===== src/rtl/lcd_bus_capture.sv =====
// Passive receiver for the HD44780-style LCD write bus.
// Decodes each write and mirrors the visible 2x16 characters into a 32-byte shadow buffer.
module lcd_bus_capture #(
   parameter int SYNC_STAGES = 2
) (
   input  logic        CLOCK_50,
   input  logic        RESET,
   input  logic [9:0]  lcdcontrol,
   input  logic [4:0]  rd_idx,
   output logic [7:0]  rd_char,
   output logic        cmd_valid,
   output logic        data_valid,
   output logic [7:0]  bus_byte,
   output logic [6:0]  cursor,
   output logic        display_on,
   output logic        entry_inc,
   output logic        func_8bit,
   output logic        func_2line,
   output logic        busy,
   output logic        overrun,
   output logic [15:0] data_count
);

   typedef enum logic {ST_IDLE, ST_CLEAR} state_t;

   state_t      state_q, state_d;
   logic [9:0]  sync_q [SYNC_STAGES];
   logic [9:0]  sync_d [SYNC_STAGES];
   logic        prev_e_q, prev_e_d;
   logic [5:0]  clr_idx_q, clr_idx_d;
   logic [6:0]  cursor_q, cursor_d;
   logic        cg_mode_q, cg_mode_d;
   logic        display_on_q, display_on_d;
   logic        entry_inc_q, entry_inc_d;
   logic        func_8bit_q, func_8bit_d;
   logic        func_2line_q, func_2line_d;
   logic [7:0]  bus_byte_q, bus_byte_d;
   logic [15:0] data_count_q, data_count_d;
   logic        cmd_valid_q, cmd_valid_d;
   logic        data_valid_q, data_valid_d;
   logic        overrun_q, overrun_d;
   logic [7:0]  rd_char_q, rd_char_d;
   logic [7:0]  shadow_q [32];

   logic        wr_en;
   logic [4:0]  wr_idx;
   logic [7:0]  wr_data;
   logic [9:0]  bus_word;
   logic        e_fall;

   // DDRAM address walk: the two visible row windows are stitched end to end.
   function automatic logic [6:0] step_cursor(input logic [6:0] c, input logic inc);
      if (inc) begin
         if (c == 7'h27)      return 7'h40;
         else if (c == 7'h67) return 7'h00;
         else                 return c + 7'd1;
      end else begin
         if (c == 7'h40)      return 7'h27;
         else if (c == 7'h00) return 7'h67;
         else                 return c - 7'd1;
      end
   endfunction

   assign bus_word = sync_q[SYNC_STAGES-1];
   assign e_fall   = prev_e_q & ~bus_word[1];

   always_comb begin
      sync_d[0] = lcdcontrol;
      for (int i = 1; i < SYNC_STAGES; i++) begin
         sync_d[i] = sync_q[i-1];
      end
   end

   always_comb begin
      state_d      = state_q;
      prev_e_d     = bus_word[1];
      clr_idx_d    = clr_idx_q;
      cursor_d     = cursor_q;
      cg_mode_d    = cg_mode_q;
      display_on_d = display_on_q;
      entry_inc_d  = entry_inc_q;
      func_8bit_d  = func_8bit_q;
      func_2line_d = func_2line_q;
      bus_byte_d   = bus_byte_q;
      data_count_d = data_count_q;
      cmd_valid_d  = 1'b0;
      data_valid_d = 1'b0;
      overrun_d    = 1'b0;
      rd_char_d    = shadow_q[rd_idx];
      wr_en        = 1'b0;
      wr_idx       = clr_idx_q[4:0];
      wr_data      = 8'h20;

      if (state_q == ST_CLEAR) begin
         if (clr_idx_q[5]) begin
            state_d = ST_IDLE;
         end else begin
            wr_en     = 1'b1;
            clr_idx_d = clr_idx_q + 6'd1;
         end
      end

      // Writes landing during the clear fill are dropped; only the overrun pulse reports them.
      if (e_fall) begin
         if (state_q == ST_CLEAR) begin
            overrun_d = 1'b1;
         end else begin
            bus_byte_d = bus_word[9:2];
            if (!bus_word[0]) begin
               cmd_valid_d = 1'b1;
               casez (bus_word[9:2])
                  8'b1???????: begin
                     cursor_d  = bus_word[8:2];
                     cg_mode_d = 1'b0;
                  end
                  8'b01??????: cg_mode_d = 1'b1;
                  8'b001?????: begin
                     func_8bit_d  = bus_word[6];
                     func_2line_d = bus_word[5];
                  end
                  8'b00001???: display_on_d = bus_word[4];
                  8'b000001??: entry_inc_d  = bus_word[3];
                  8'b0000001?: cursor_d     = 7'h00;
                  8'b00000001: begin
                     cursor_d    = 7'h00;
                     entry_inc_d = 1'b1;
                     cg_mode_d   = 1'b0;
                     state_d     = ST_CLEAR;
                     clr_idx_d   = 6'd0;
                  end
                  default: ;
               endcase
            end else begin
               data_valid_d = 1'b1;
               if (data_count_q != 16'hFFFF) begin
                  data_count_d = data_count_q + 16'd1;
               end
               if (!cg_mode_q && (cursor_q[6:4] == 3'b000 || cursor_q[6:4] == 3'b100)) begin
                  wr_en   = 1'b1;
                  wr_idx  = {cursor_q[6], cursor_q[3:0]};
                  wr_data = bus_word[9:2];
               end
               cursor_d = step_cursor(cursor_q, entry_inc_q);
            end
         end
      end
   end

   // Reset parks the block in the clear state so the fill starts on the first free cycle.
   always_ff @(posedge CLOCK_50) begin
      if (RESET) begin
         for (int i = 0; i < SYNC_STAGES; i++) begin
            sync_q[i] <= '0;
         end
         state_q      <= ST_CLEAR;
         prev_e_q     <= 1'b0;
         clr_idx_q    <= 6'd0;
         cursor_q     <= 7'h00;
         cg_mode_q    <= 1'b0;
         display_on_q <= 1'b0;
         entry_inc_q  <= 1'b1;
         func_8bit_q  <= 1'b0;
         func_2line_q <= 1'b0;
         bus_byte_q   <= 8'h00;
         data_count_q <= 16'h0000;
         cmd_valid_q  <= 1'b0;
         data_valid_q <= 1'b0;
         overrun_q    <= 1'b0;
         rd_char_q    <= 8'h00;
      end else begin
         sync_q       <= sync_d;
         state_q      <= state_d;
         prev_e_q     <= prev_e_d;
         clr_idx_q    <= clr_idx_d;
         cursor_q     <= cursor_d;
         cg_mode_q    <= cg_mode_d;
         display_on_q <= display_on_d;
         entry_inc_q  <= entry_inc_d;
         func_8bit_q  <= func_8bit_d;
         func_2line_q <= func_2line_d;
         bus_byte_q   <= bus_byte_d;
         data_count_q <= data_count_d;
         cmd_valid_q  <= cmd_valid_d;
         data_valid_q <= data_valid_d;
         overrun_q    <= overrun_d;
         rd_char_q    <= rd_char_d;
      end
   end

   always_ff @(posedge CLOCK_50) begin
      if (wr_en && !RESET) begin
         shadow_q[wr_idx] <= wr_data;
      end
   end

   assign rd_char    = rd_char_q;
   assign cmd_valid  = cmd_valid_q;
   assign data_valid = data_valid_q;
   assign bus_byte   = bus_byte_q;
   assign cursor     = cursor_q;
   assign display_on = display_on_q;
   assign entry_inc  = entry_inc_q;
   assign func_8bit  = func_8bit_q;
   assign func_2line = func_2line_q;
   assign busy       = (state_q == ST_CLEAR);
   assign overrun    = overrun_q;
   assign data_count = data_count_q;

endmodule


===== config.mk =====
export PLATFORM = asap7
export DESIGN_NAME = lcd_bus_capture
export DESIGN_NICKNAME = d
export VERILOG_FILES = /design/src/rtl/lcd_bus_capture.sv
export SDC_FILE = /design/constraint.sdc
export NUM_CORES = 1
export LEC_CHECK = 0
export ABC_AREA = 1
export BUFFER_PORTS_ARGS = -buffer_cell BUFx2_ASAP7_75t_R
export CAP_MARGIN = 5
export CELL_PAD_IN_SITES_DETAIL_PLACEMENT = 0
export CELL_PAD_IN_SITES_GLOBAL_PLACEMENT = 1
export CORE_AREA = 1.5 1.5 35.7 18.9
export CORNER = TC
export CTS_BUF_LIST = BUFx16f_ASAP7_75t_R
export DETAILED_ROUTE_END_ITERATION = 8
export DIE_AREA = 0 0 37.2 20.4
export PLACE_DENSITY_LB_ADDON = 0.1
export SYNTH_ARGS = -nofsm -noshare
export SYNTH_HDL_FRONTEND = slang
export SYNTH_SLANG_ARGS = --single-unit
export TNS_END_PERCENT = 50

===== constraint.sdc =====
# times in ps, capacitances in fF
create_clock -name CLOCK_50 -period 393 [get_ports CLOCK_50]
set_clock_uncertainty 20 [all_clocks]
set_input_delay 39.3 -clock CLOCK_50 [delete_from_list [all_inputs] [get_ports CLOCK_50]]
set_output_delay 39.3 -clock CLOCK_50 [all_outputs]
set_load 2 [all_outputs]

==> qor.yml, run 1 <==
final_layout:
  fill_cells: 3023
  nets: 2145
  diodes: 0
  final_cells: 2301
  area_delta_synth_final_pct: 7.62
  drive_gt1_share_pct: 23.3
  postLayoutCoreUtil_pct: 47.6
critical_path:
  arrival_ps: 425
  cp-end-kind: "flop"
  critical_path_class: "flop to flop"
  cp_max_fo: 32
  worstPathRequired_ps: 428
  crit_path_start_kind: "flop"
pwr:
  switching_share_pct: 26.5
  power_frac_seq_pct: 51.3
  p_int_mw: 1.47
  finalPower_mw: 2.01
  powerDensity_nw_per_um2: 7130
  power.leakage_nw: 273
  irDropWorstVdd_uv: 3620
  comb_power_share_pct: 12.7
  switchingPower_mw: 0.533
  clkPwrFrac_pct: 36.0
synthesis:
  async_reset_ff_share_pct: 0
  synth_most_common_cell: "OAI21x1"
  synth.distinct_cells: 31
  netlist_top_cells_area: "DFFHQNx1 (37%), OAI21x1 (26%), INVx1 (5.7%)"
  ys.flop_type: "DFFHQNx1"
  avgSynthCellArea_um2: 0.127
  synth_top_area_share_pct: 36.9
  syn_area_um2: 261
  synthCells: 2061
  yosys_warnings: 1
  synth_nets: 2078
  synthTopCellsByCount: "OAI21x1 (593), INVx1 (338), DFFHQNx1 (331)"
  synth.yosys.seq_area_share_pct: 36.9
  yosys.area.top_type: "DFFHQNx1"
  ys_seq_elements: 331
clocking:
  numCtsBuffers: 18
  root_buffer: "BUFx16f"
  cts_tree: "built"
  htree_levels: 1
  path_clk_slew_ps: 20
  ctsLongestPathBuffers: 3
  clkLatencyLatePin_ps: 74
  cts_sinks: 331
job:
  cap_violations: 0
place:
  io_buffers: 63
  dp_cells: 2219
  gp_congestion: 0.577
  hpwl_mm: 4.42
grt:
  track_usage_pct: 10.2
  grt_max_degree: 78
  grt-ovfl-total: 0
  grt_pass1_wl_mm: 9.53
  grt_pass1_vias: 15500
floorplan:
  die_area_um2: 759
  die_h_um: 20.4
  start_util_pct: 44.3
  core_um2: 591
  pin_count: 64
  row_count: 64
  die_w_um: 37.2
drt:
  ant_nets: 0
  drc: 0
  finalWirelength_mm: 6.51
  wire_per_inst_um: 2.83
  drt_iter0_drc: 325
  viasPerCell: 7.91
  first_pass_iters: 4
  via_count: 18200
sta:
  period_minus_slack_ps: 390
  worst_slew_pin_slew_ps: 210
  slew_viol_final: 0
  hold_viol: 0
  max_slew_margin_pct: 34.4
  setup_violations: 0
  fin_tns_setup_ps: 0
  clock.fmax_ghz: 2.56
  fin_crit_sh_pct: 99.2
  whs_ps: 14.4
  rsz0062_at_grt: "true"
run_status:
  outcome: "completed"
min_path:
  hold_class: "input pin to flop"
## layout make-up
class | count | area (um2) | share of cell area [%]
Multi-Input combinational cell | 1241 | 139 | 49.2
Sequential cell | 331 | 96.5 | 34.3
Timing Repair Buffer | 192 | 19.2 | 6.84
Inverter | 344 | 15.3 | 5.42
Clock buffer | 20 | 6.42 | 2.28
Tap cell | 161 | 4.69 | 1.67
Clock inverter | 12 | 0.729 | 0.259
## cells in the final DEF, fill, tap and decap left out, types with 18 or more instances in the layout
master and n:
OAI21x1 593, INVx1 338, DFFHQNx1 331, OA21x2 138
AO21x1 105, BUFx2 96, NOR2x1 78, NAND2x1 66
AOI21x1 64, AND2x2 51, BUFx3 44, NAND2x2 41
BUFx6f 39, OAI22x1 24, BUFx16f 20, NAND3x1 18
## final timing paths
| kind | slack, ps | startpoint | depth (start not counted) | endpoint |
|---|---|---|---|---|
| setup / recovery | 3 | prev_e_q | 10 | shadow_q[12][5] |
| hold / removal | 14 | lcdcontrol[7] | 5 | sync_d[7] |
| setup reg to reg | 3 | prev_e_q | 10 | shadow_q[12][5] |
| hold reg to reg | 27 | sync_d[8] | 1 | bus_word[8] |
## per-layer routing
metal  GRT usage, %  wire (um)  up-vias  part of all wire, %
M7                0          0        -                    0
M3             17.4       2640      880                   41
M6                0          0        0                    0
M4             2.76        586       98                  9.0
M5            0.882        107        0                  1.6
M1                -          -     6846                    -
M2             28.7       3170    10400                   49
## power by group through the flow
stage	sequential, mW	combinational, mW	clock, mW
floorplan	1.07	0.203	0
global placement	1.07	0.245	0
detailed placement	1.07	0.245	0
CTS	1.03	0.252	0.730
global route	1.03	0.265	0.759
finish	1.03	0.254	0.723
## critical path: stages, from the launching register on
cell and delay [ps]:
DFFHQNx1 65, INVx2 16, NAND3x2 22, NOR2x2 22
BUFx3 34, NAND3x1 21, NAND2x2 32, NAND3x1 44
BUFx6f 43, OAI21x1 21, OAI21x1 11
## state kept, by name (all words and copies together) (netlist names)
signal      cells
rd_char         8
overrun         1
func_8bit       1
data_valid      1
display_on      1
entry_inc       1
bus_word       10
cmd_valid       1
func_2line      1
clr_idx_q       6
bus_byte        8
busy            1
cg_mode_q       1
data_count     16
sync_d         10
cursor          7
prev_e_q        1
shadow_q      256
## logic make-up (layout without fill, tap and decap cells)
kind of cell              Yosys count  after routing  synth area share (%)
AOI/OAI and AO/OA                 934            934                  40.1
DFF                               331            331                  36.9
buffers and inverters             489            568                  10.1
xor gates and xnor gates           14             14                 0.859
and+or+nand+nor                   293            293                  12.0
## stage by stage
step           instance area (um2)  worst slack [ps]
2_1_floorplan                  261              24.8
3_3_place_gp                   269              6.20
3_5_place_dp                   269              3.14
4_1_cts                        280              3.32
5_1_grt                        281             -10.4
6_report                       281              3.09
## repair_timing
action                                 4_1_cts  5_1_grt
hold buffers                                34        0
pin swaps                                    6        9
gates resized for setup                      1        3
setup endpoints to repair                   46      156
endpoints found under the hold margin       20        0
setup buffers                                5       11
No activity file was read; power rests on OpenSTA's default activity.
==> inputs of run 2 (changes only) <==
CORE_AREA = 1.5 1.5 25.8 26   (was 1.5 1.5 35.7 18.9)
DIE_AREA = 0 0 27.3 27.5   (was 0 0 37.2 20.4)
==> run 2 against run 1 <==
Against the previous run: sequential cell count unchanged; first-iteration DRC count down 39%; largest cell class unchanged; sequential power hardly changed.
==> qor.yml, run 2 (synthesis results as in run 1) <==
run_status:
  outcome: "completed"
final_layout:
  final_cells: 2333  # +1.4%
  largest-register: "shadow_q"
  nets: 2157  # +0.56%
  final_cell_mix: "OAI21x1 (593), INVx1 (335), DFFHQNx1 (331)"
  final_common_cell: "OAI21x1"
  postLayoutCoreUtil_pct: 48.1  # +0.46 points
  area_delta_synth_final_pct: 8.39
  diodes: 0  # unchanged
  drive_gt1_share_pct: 23.9  # +0.60 points
  largest_register_ffs: 256  # unchanged
pwr:
  finalPower_mw: 2.03  # +1.3%
  power.leakage_nw: 276  # +0.84%
  powerDensity_nw_per_um2: 7170  # +0.55%
  irDropWorstVdd_uv: 3060  # -16%
place:
  io_buffers: 63  # unchanged
  dp_cells: 2223  # +0.18%
  place_ws_ps: -12.3  # -15.5 ps
  gp_congestion: 0.592  # +2.7%
  hpwl_mm: 3.89  # -12%
sta:
  setup_violations: 0  # unchanged
  fin_crit_sh_pct: 97.5  # -1.7 points
  hold_viol: 0  # unchanged
  rsz0062_at_grt: "false"
  whs_ps: 15.1  # +0.662 ps
  slew_viol_final: 0  # unchanged
  worst_slew_pin_slew_ps: 183  # -27.0 ps
  period_minus_slack_ps: 383  # -6.88 ps
  layout_setup_ws_ps: 9.97  # +6.88 ps
  max_slew_margin_pct: 42.8  # +8.4 points
  clock.fmax_ghz: 2.61  # +1.8%
drt:
  first_pass_iters: 4  # unchanged
  wire_per_inst_um: 2.55  # -10%
  viasPerCell: 7.49  # -5.4%
  drc: 0  # unchanged
  finalWirelength_mm: 5.94  # -8.8%
  drt_iter0_drc: 197  # -39%
  ant_nets: 0  # unchanged
  via_count: 17500  # -4.1%
clocking:
  clkLatencyLatePin_ps: 76  # +2 ps
  ctsLongestPathBuffers: 3  # unchanged
  root_buffer: "BUFx16f"
  numCtsBuffers: 20  # +2
  cts_sinks: 331  # unchanged
  cts_tree: "built"
  path_clk_slew_ps: 15  # -5 ps
  htree_levels: 1  # unchanged
floorplan:
  row_count: 90  # +41%
  core_um2: 589  # -0.25%
  pin_count: 64  # unchanged
  die_w_um: 27.3  # -27%
  die_area_um2: 751  # -1.1%
  die_h_um: 27.5  # +35%
  start_util_pct: 44.4  # +0.11 points
critical_path:
  arrival_ps: 426  # about the same
  critPathSlowestCell: "DFFHQNx1"
  cp_num_buf_inv: 3  # unchanged
  crit_chain: "BUFx3, INVx2, NOR2x2, NAND3x2, OAI21x1, NAND2x1, NAND3x1, BUFx6f, OAI21x1, OAI21x1"
  cp_max_fo: 32  # unchanged
  cp_top_family: "simple AND/OR/NAND/NOR gates"
  rrSetupSlack_ps: 10  # +7 ps
  crit_top_cell: "OAI21x1"
  crit_path_start_kind: "flop"
  worstPathRequired_ps: 436  # +8 ps
  cp_slowest_stage_delay_ps: 66  # about the same
  rr_startpoint: "bus_word[1]"
  cp-end-kind: "flop"
  reg2reg_depth: 10  # unchanged
  reg2reg_to: "shadow_q[27][6]"
  critical_path_class: "flop to flop"
grt:
  grt_pass1_wl_mm: 9.08  # -4.7%
  grt-ovfl-total: 0  # unchanged
  grt_pass1_vias: 16000  # +3.1%
  track_usage_pct: 9.52  # -0.64 points
  grt_max_degree: 83  # +6.4%
min_path:
  hold_path_depth: 5  # unchanged
  holdPathEnd: "sync_d[0]"
  min-delay-start: "lcdcontrol[0]"
  hold_class: "input pin to flop"
job:
  cap_violations: 0  # unchanged
[run 2: area by class of cell]
cell class,instances,area [um2]
inverters,344,15.3
clock inverters,14,0.889
fillers,3074,306
repair buffers,202,20.2
flip-flops and latches,331,96.5
well taps,180,5.25
clock buffers,21,6.74
multi-input cells,1241,139
[run 2: worst max path at each step]
| stage | slack, ps | from | endpoint | depth (start not counted) |
|---|---|---|---|---|
| after floorplan | 25 | busy | shadow_q[26][7] | 8 |
| after global placement | -8 | bus_word[1] | shadow_q[13][2] | 9 |
| after detailed placement | -12 | bus_word[1] | shadow_q[26][2] | 9 |
| after CTS | 0.5 | bus_word[1] | shadow_q[31][2] | 9 |
| after global routing | 1 | bus_word[1] | shadow_q[7][2] | 10 |
| final | 10 | bus_word[1] | shadow_q[27][6] | 10 |
[run 2: worst reg2reg max path: stages, from the launching register on]
cell and delay (ps):
DFFHQNx1 66, BUFx3 28, INVx2 9, NOR2x2 13, NAND3x2 37, OAI21x1 22, NAND2x1 43, NAND3x1 24
BUFx6f 28, OAI21x1 67, OAI21x1 15
[run 2: layer usage]
layer | track usage [%] | wire (um)
M7 | 0 | 0
M6 | 0 | 0
M5 | 1.31 | 95
M4 | 1.67 | 369
M3 | 20.4 | 3060
M2 | 22.6 | 2420
[run 2: where the power goes]
group          total, mW  internal, mW  switching [mW]
combinational      0.253        0.0938           0.159
sequential          1.03          1.03         0.00660
clock              0.746         0.378           0.367
total               2.03          1.50           0.533
[run 2: through the flow]
stage	area (um2)	setup TNS, ps
floorplan	261	0
global placement	268	-884
detailed placement	268	-2002
CTS	282	0
global route	283	0
finish	283	0
[run 2: what timing repair did]
action,in CTS,in global routing
pin swaps,23,4
hold buffers,34,0
endpoints found under the hold margin,19,0
setup endpoints to repair,256,251
setup buffers,32,9
gates resized for setup,0,2
==> inputs of run 3 (changes only) <==
==> constraint.sdc (replaced) <==
# times in ps, capacitances in fF
create_clock -name CLOCK_50 -period 393 [get_ports CLOCK_50]
set_clock_uncertainty 20 [all_clocks]
set_input_delay 19.65 -clock CLOCK_50 [delete_from_list [all_inputs] [get_ports CLOCK_50]]
set_output_delay 19.65 -clock CLOCK_50 [all_outputs]
set_load 2 [all_outputs]
==> run 3 against run 2 <==
Against the previous run: utilization barely moved; total power rose by 0.73%; count of clock-buffer cells in the layout rose by 1; cell count up 0.26%; critical path type unchanged; largest cell class unchanged; largest power group unchanged.
==> qor.yml, run 3 (synthesis results as in run 1) <==
final_layout:
  final_common_cell: "OAI21x1"
  area_delta_synth_final_pct: 8.42  # about the same
  diodes: 0  # unchanged
  nets: 2162  # +0.23%
  largest-register: "shadow_q"
  final_cells: 2339  # +0.26%
  largest_register_ffs: 256  # unchanged
  final_cell_mix: "OAI21x1 (593), INVx1 (341), DFFHQNx1 (331)"
  drive_gt1_share_pct: 23.9  # -0.066 points
  final_area_um2: 283  # about the same
  fill_cells: 3013  # -2.0%
  postLayoutCoreUtil_pct: 48.1  # about the same
critical_path:
  reg2reg_depth: 11  # +1
  reg2reg_to: "shadow_q[3][4]"
  crit_start: "prev_e_q"
  cp_max_fo: 8  # -75%
  critical_path_class: "flop to flop"
  crit_end: "shadow_q[3][4]"
  cp-end-kind: "flop"
  rr_startpoint: "prev_e_q"
  rrSetupSlack_ps: 19  # +9 ps
  worstPathRequired_ps: 436  # about the same
  arrival_ps: 418  # -9 ps
  crit_path_start_kind: "flop"
grt:
  m3_usage_pct: 20.0  # -0.44 points
  grt_max_degree: 76  # -8.4%
  use_m4_pct: 1.30  # -0.37 points
  grt_use_m2_pct: 23.1  # +0.58 points
  grt_pass1_wl_mm: 9.07  # about the same
  grt-ovfl-total: 0  # unchanged
  grt_pass1_vias: 15800  # -0.76%
  grt-busiest-layer: "M2"
  track_usage_pct: 9.49  # -0.037 points
sta:
  fin_crit_sh_pct: 95.3  # -2.2 points
  worst_slew_pin_slew_ps: 204  # +21.2 ps
  slew_viol_final: 0  # unchanged
  rsz0062_at_grt: "false"
  clock.fmax_ghz: 2.67  # +2.3%
  setup_violations: 0  # unchanged
  hold_viol: 0  # unchanged
  fin_tns_setup_ps: 0  # unchanged
  layout_setup_ws_ps: 18.6  # +8.65 ps
  max_slew_margin_pct: 36.2  # -6.6 points
  whs_ps: 11.4  # -3.69 ps
  period_minus_slack_ps: 374  # -8.65 ps
floorplan:
  row_count: 90  # unchanged
  die_h_um: 27.5  # unchanged
  die_w_um: 27.3  # unchanged
  core_um2: 589  # unchanged
  start_util_pct: 44.4  # unchanged
  pin_count: 64  # unchanged
  die_area_um2: 751  # unchanged
clocking:
  numCtsBuffers: 20  # unchanged
  ctsLongestPathBuffers: 3  # unchanged
  root_buffer: "BUFx16f"
  path_clk_slew_ps: 15  # about the same
  cts_sinks: 331  # unchanged
  clkLatencyLatePin_ps: 73  # -3 ps
  cts_tree: "built"
  htree_levels: 1  # unchanged
pwr:
  finalPower_mw: 2.05  # +0.73%
  power.leakage_nw: 274  # -0.50%
  irDropWorstVdd_uv: 2790  # -9.0%
  powerDensity_nw_per_um2: 7220  # +0.71%
drt:
  viasPerCell: 7.52  # +0.39%
  first_pass_iters: 4  # unchanged
  finalWirelength_mm: 5.92  # -0.39%
  drc: 0  # unchanged
  wire_per_inst_um: 2.53  # -0.64%
  via_count: 17600  # +0.65%
  ant_nets: 0  # unchanged
  drt_iter0_drc: 184  # -6.6%
job:
  cap_violations: 0  # unchanged
min_path:
  hold_class: "input pin to flop"
place:
  place_ws_ps: -12.0  # +0.291 ps
  hpwl_mm: 3.91  # +0.43%
  io_buffers: 63  # unchanged
  gp_congestion: 0.577  # -2.7%
  dp_cells: 2225  # +0.090%
  place_area_um2: 268  # about the same
run_status:
  outcome: "completed"
==> run 3: what timing repair did <==
item	CTS	global route
pin swaps	23	3
hold buffers	49	0
hold endpoints to repair	31	0
resized for setup	3	0
setup buffers	25	4
endpoints found under the setup margin	232	83
==> run 3: per-layer routing <==
metal	wire length [um]	part of all wire, %
M6	0	0
M5	111	1.9
M7	0	0
M4	309	5.2
M2	2470	42
M3	3030	51
==> run 3: cell type report <==
class,count,area (um2),share of cell area (%)
clock buffers,22,7.06,2.49
flip-flops and latches,331,96.5,34.1
inverters,344,15.3,5.38
clock inverters,14,0.802,0.283
repair buffers,207,20.0,7.06
well taps,180,5.25,1.85
multi-input cells,1241,139,48.9
==> run 3: how the worst min path moves through the flow <==
stage	from	endpoint	slack, ps	depth (start not counted)
2_1_floorplan	lcdcontrol[0]	sync_d[0]	7	1
3_3_place_gp	lcdcontrol[0]	sync_d[0]	23	2
3_5_place_dp	lcdcontrol[7]	sync_d[7]	24	2
4_1_cts	lcdcontrol[0]	sync_d[0]	2	6
5_1_grt	lcdcontrol[6]	sync_d[6]	8	6
6_report	rd_idx[3]	rd_char[0]	11	5
==> run 3: worst max-delay path, stage by stage (launching register included) <==
cell,delay [ps]
DFFHQNx1,64
INVx2,15
NAND3x2,22
NOR2x2,26
NAND2x2,34
AOI21x1,15
BUFx4f,31
NAND2x2,25
NOR2x2,16
BUFx4f,31
NAND2x2,37
OAI21x1,16
==> run 3: power breakdown <==
part	switching [mW]	leakage [nW]	internal, mW	total, mW
Clock	0.366	11.9	0.395	0.761
Sequential	0.00680	72.7	1.03	1.03
Combinational	0.159	190	0.0936	0.253
Total	0.532	274	1.51	2.05
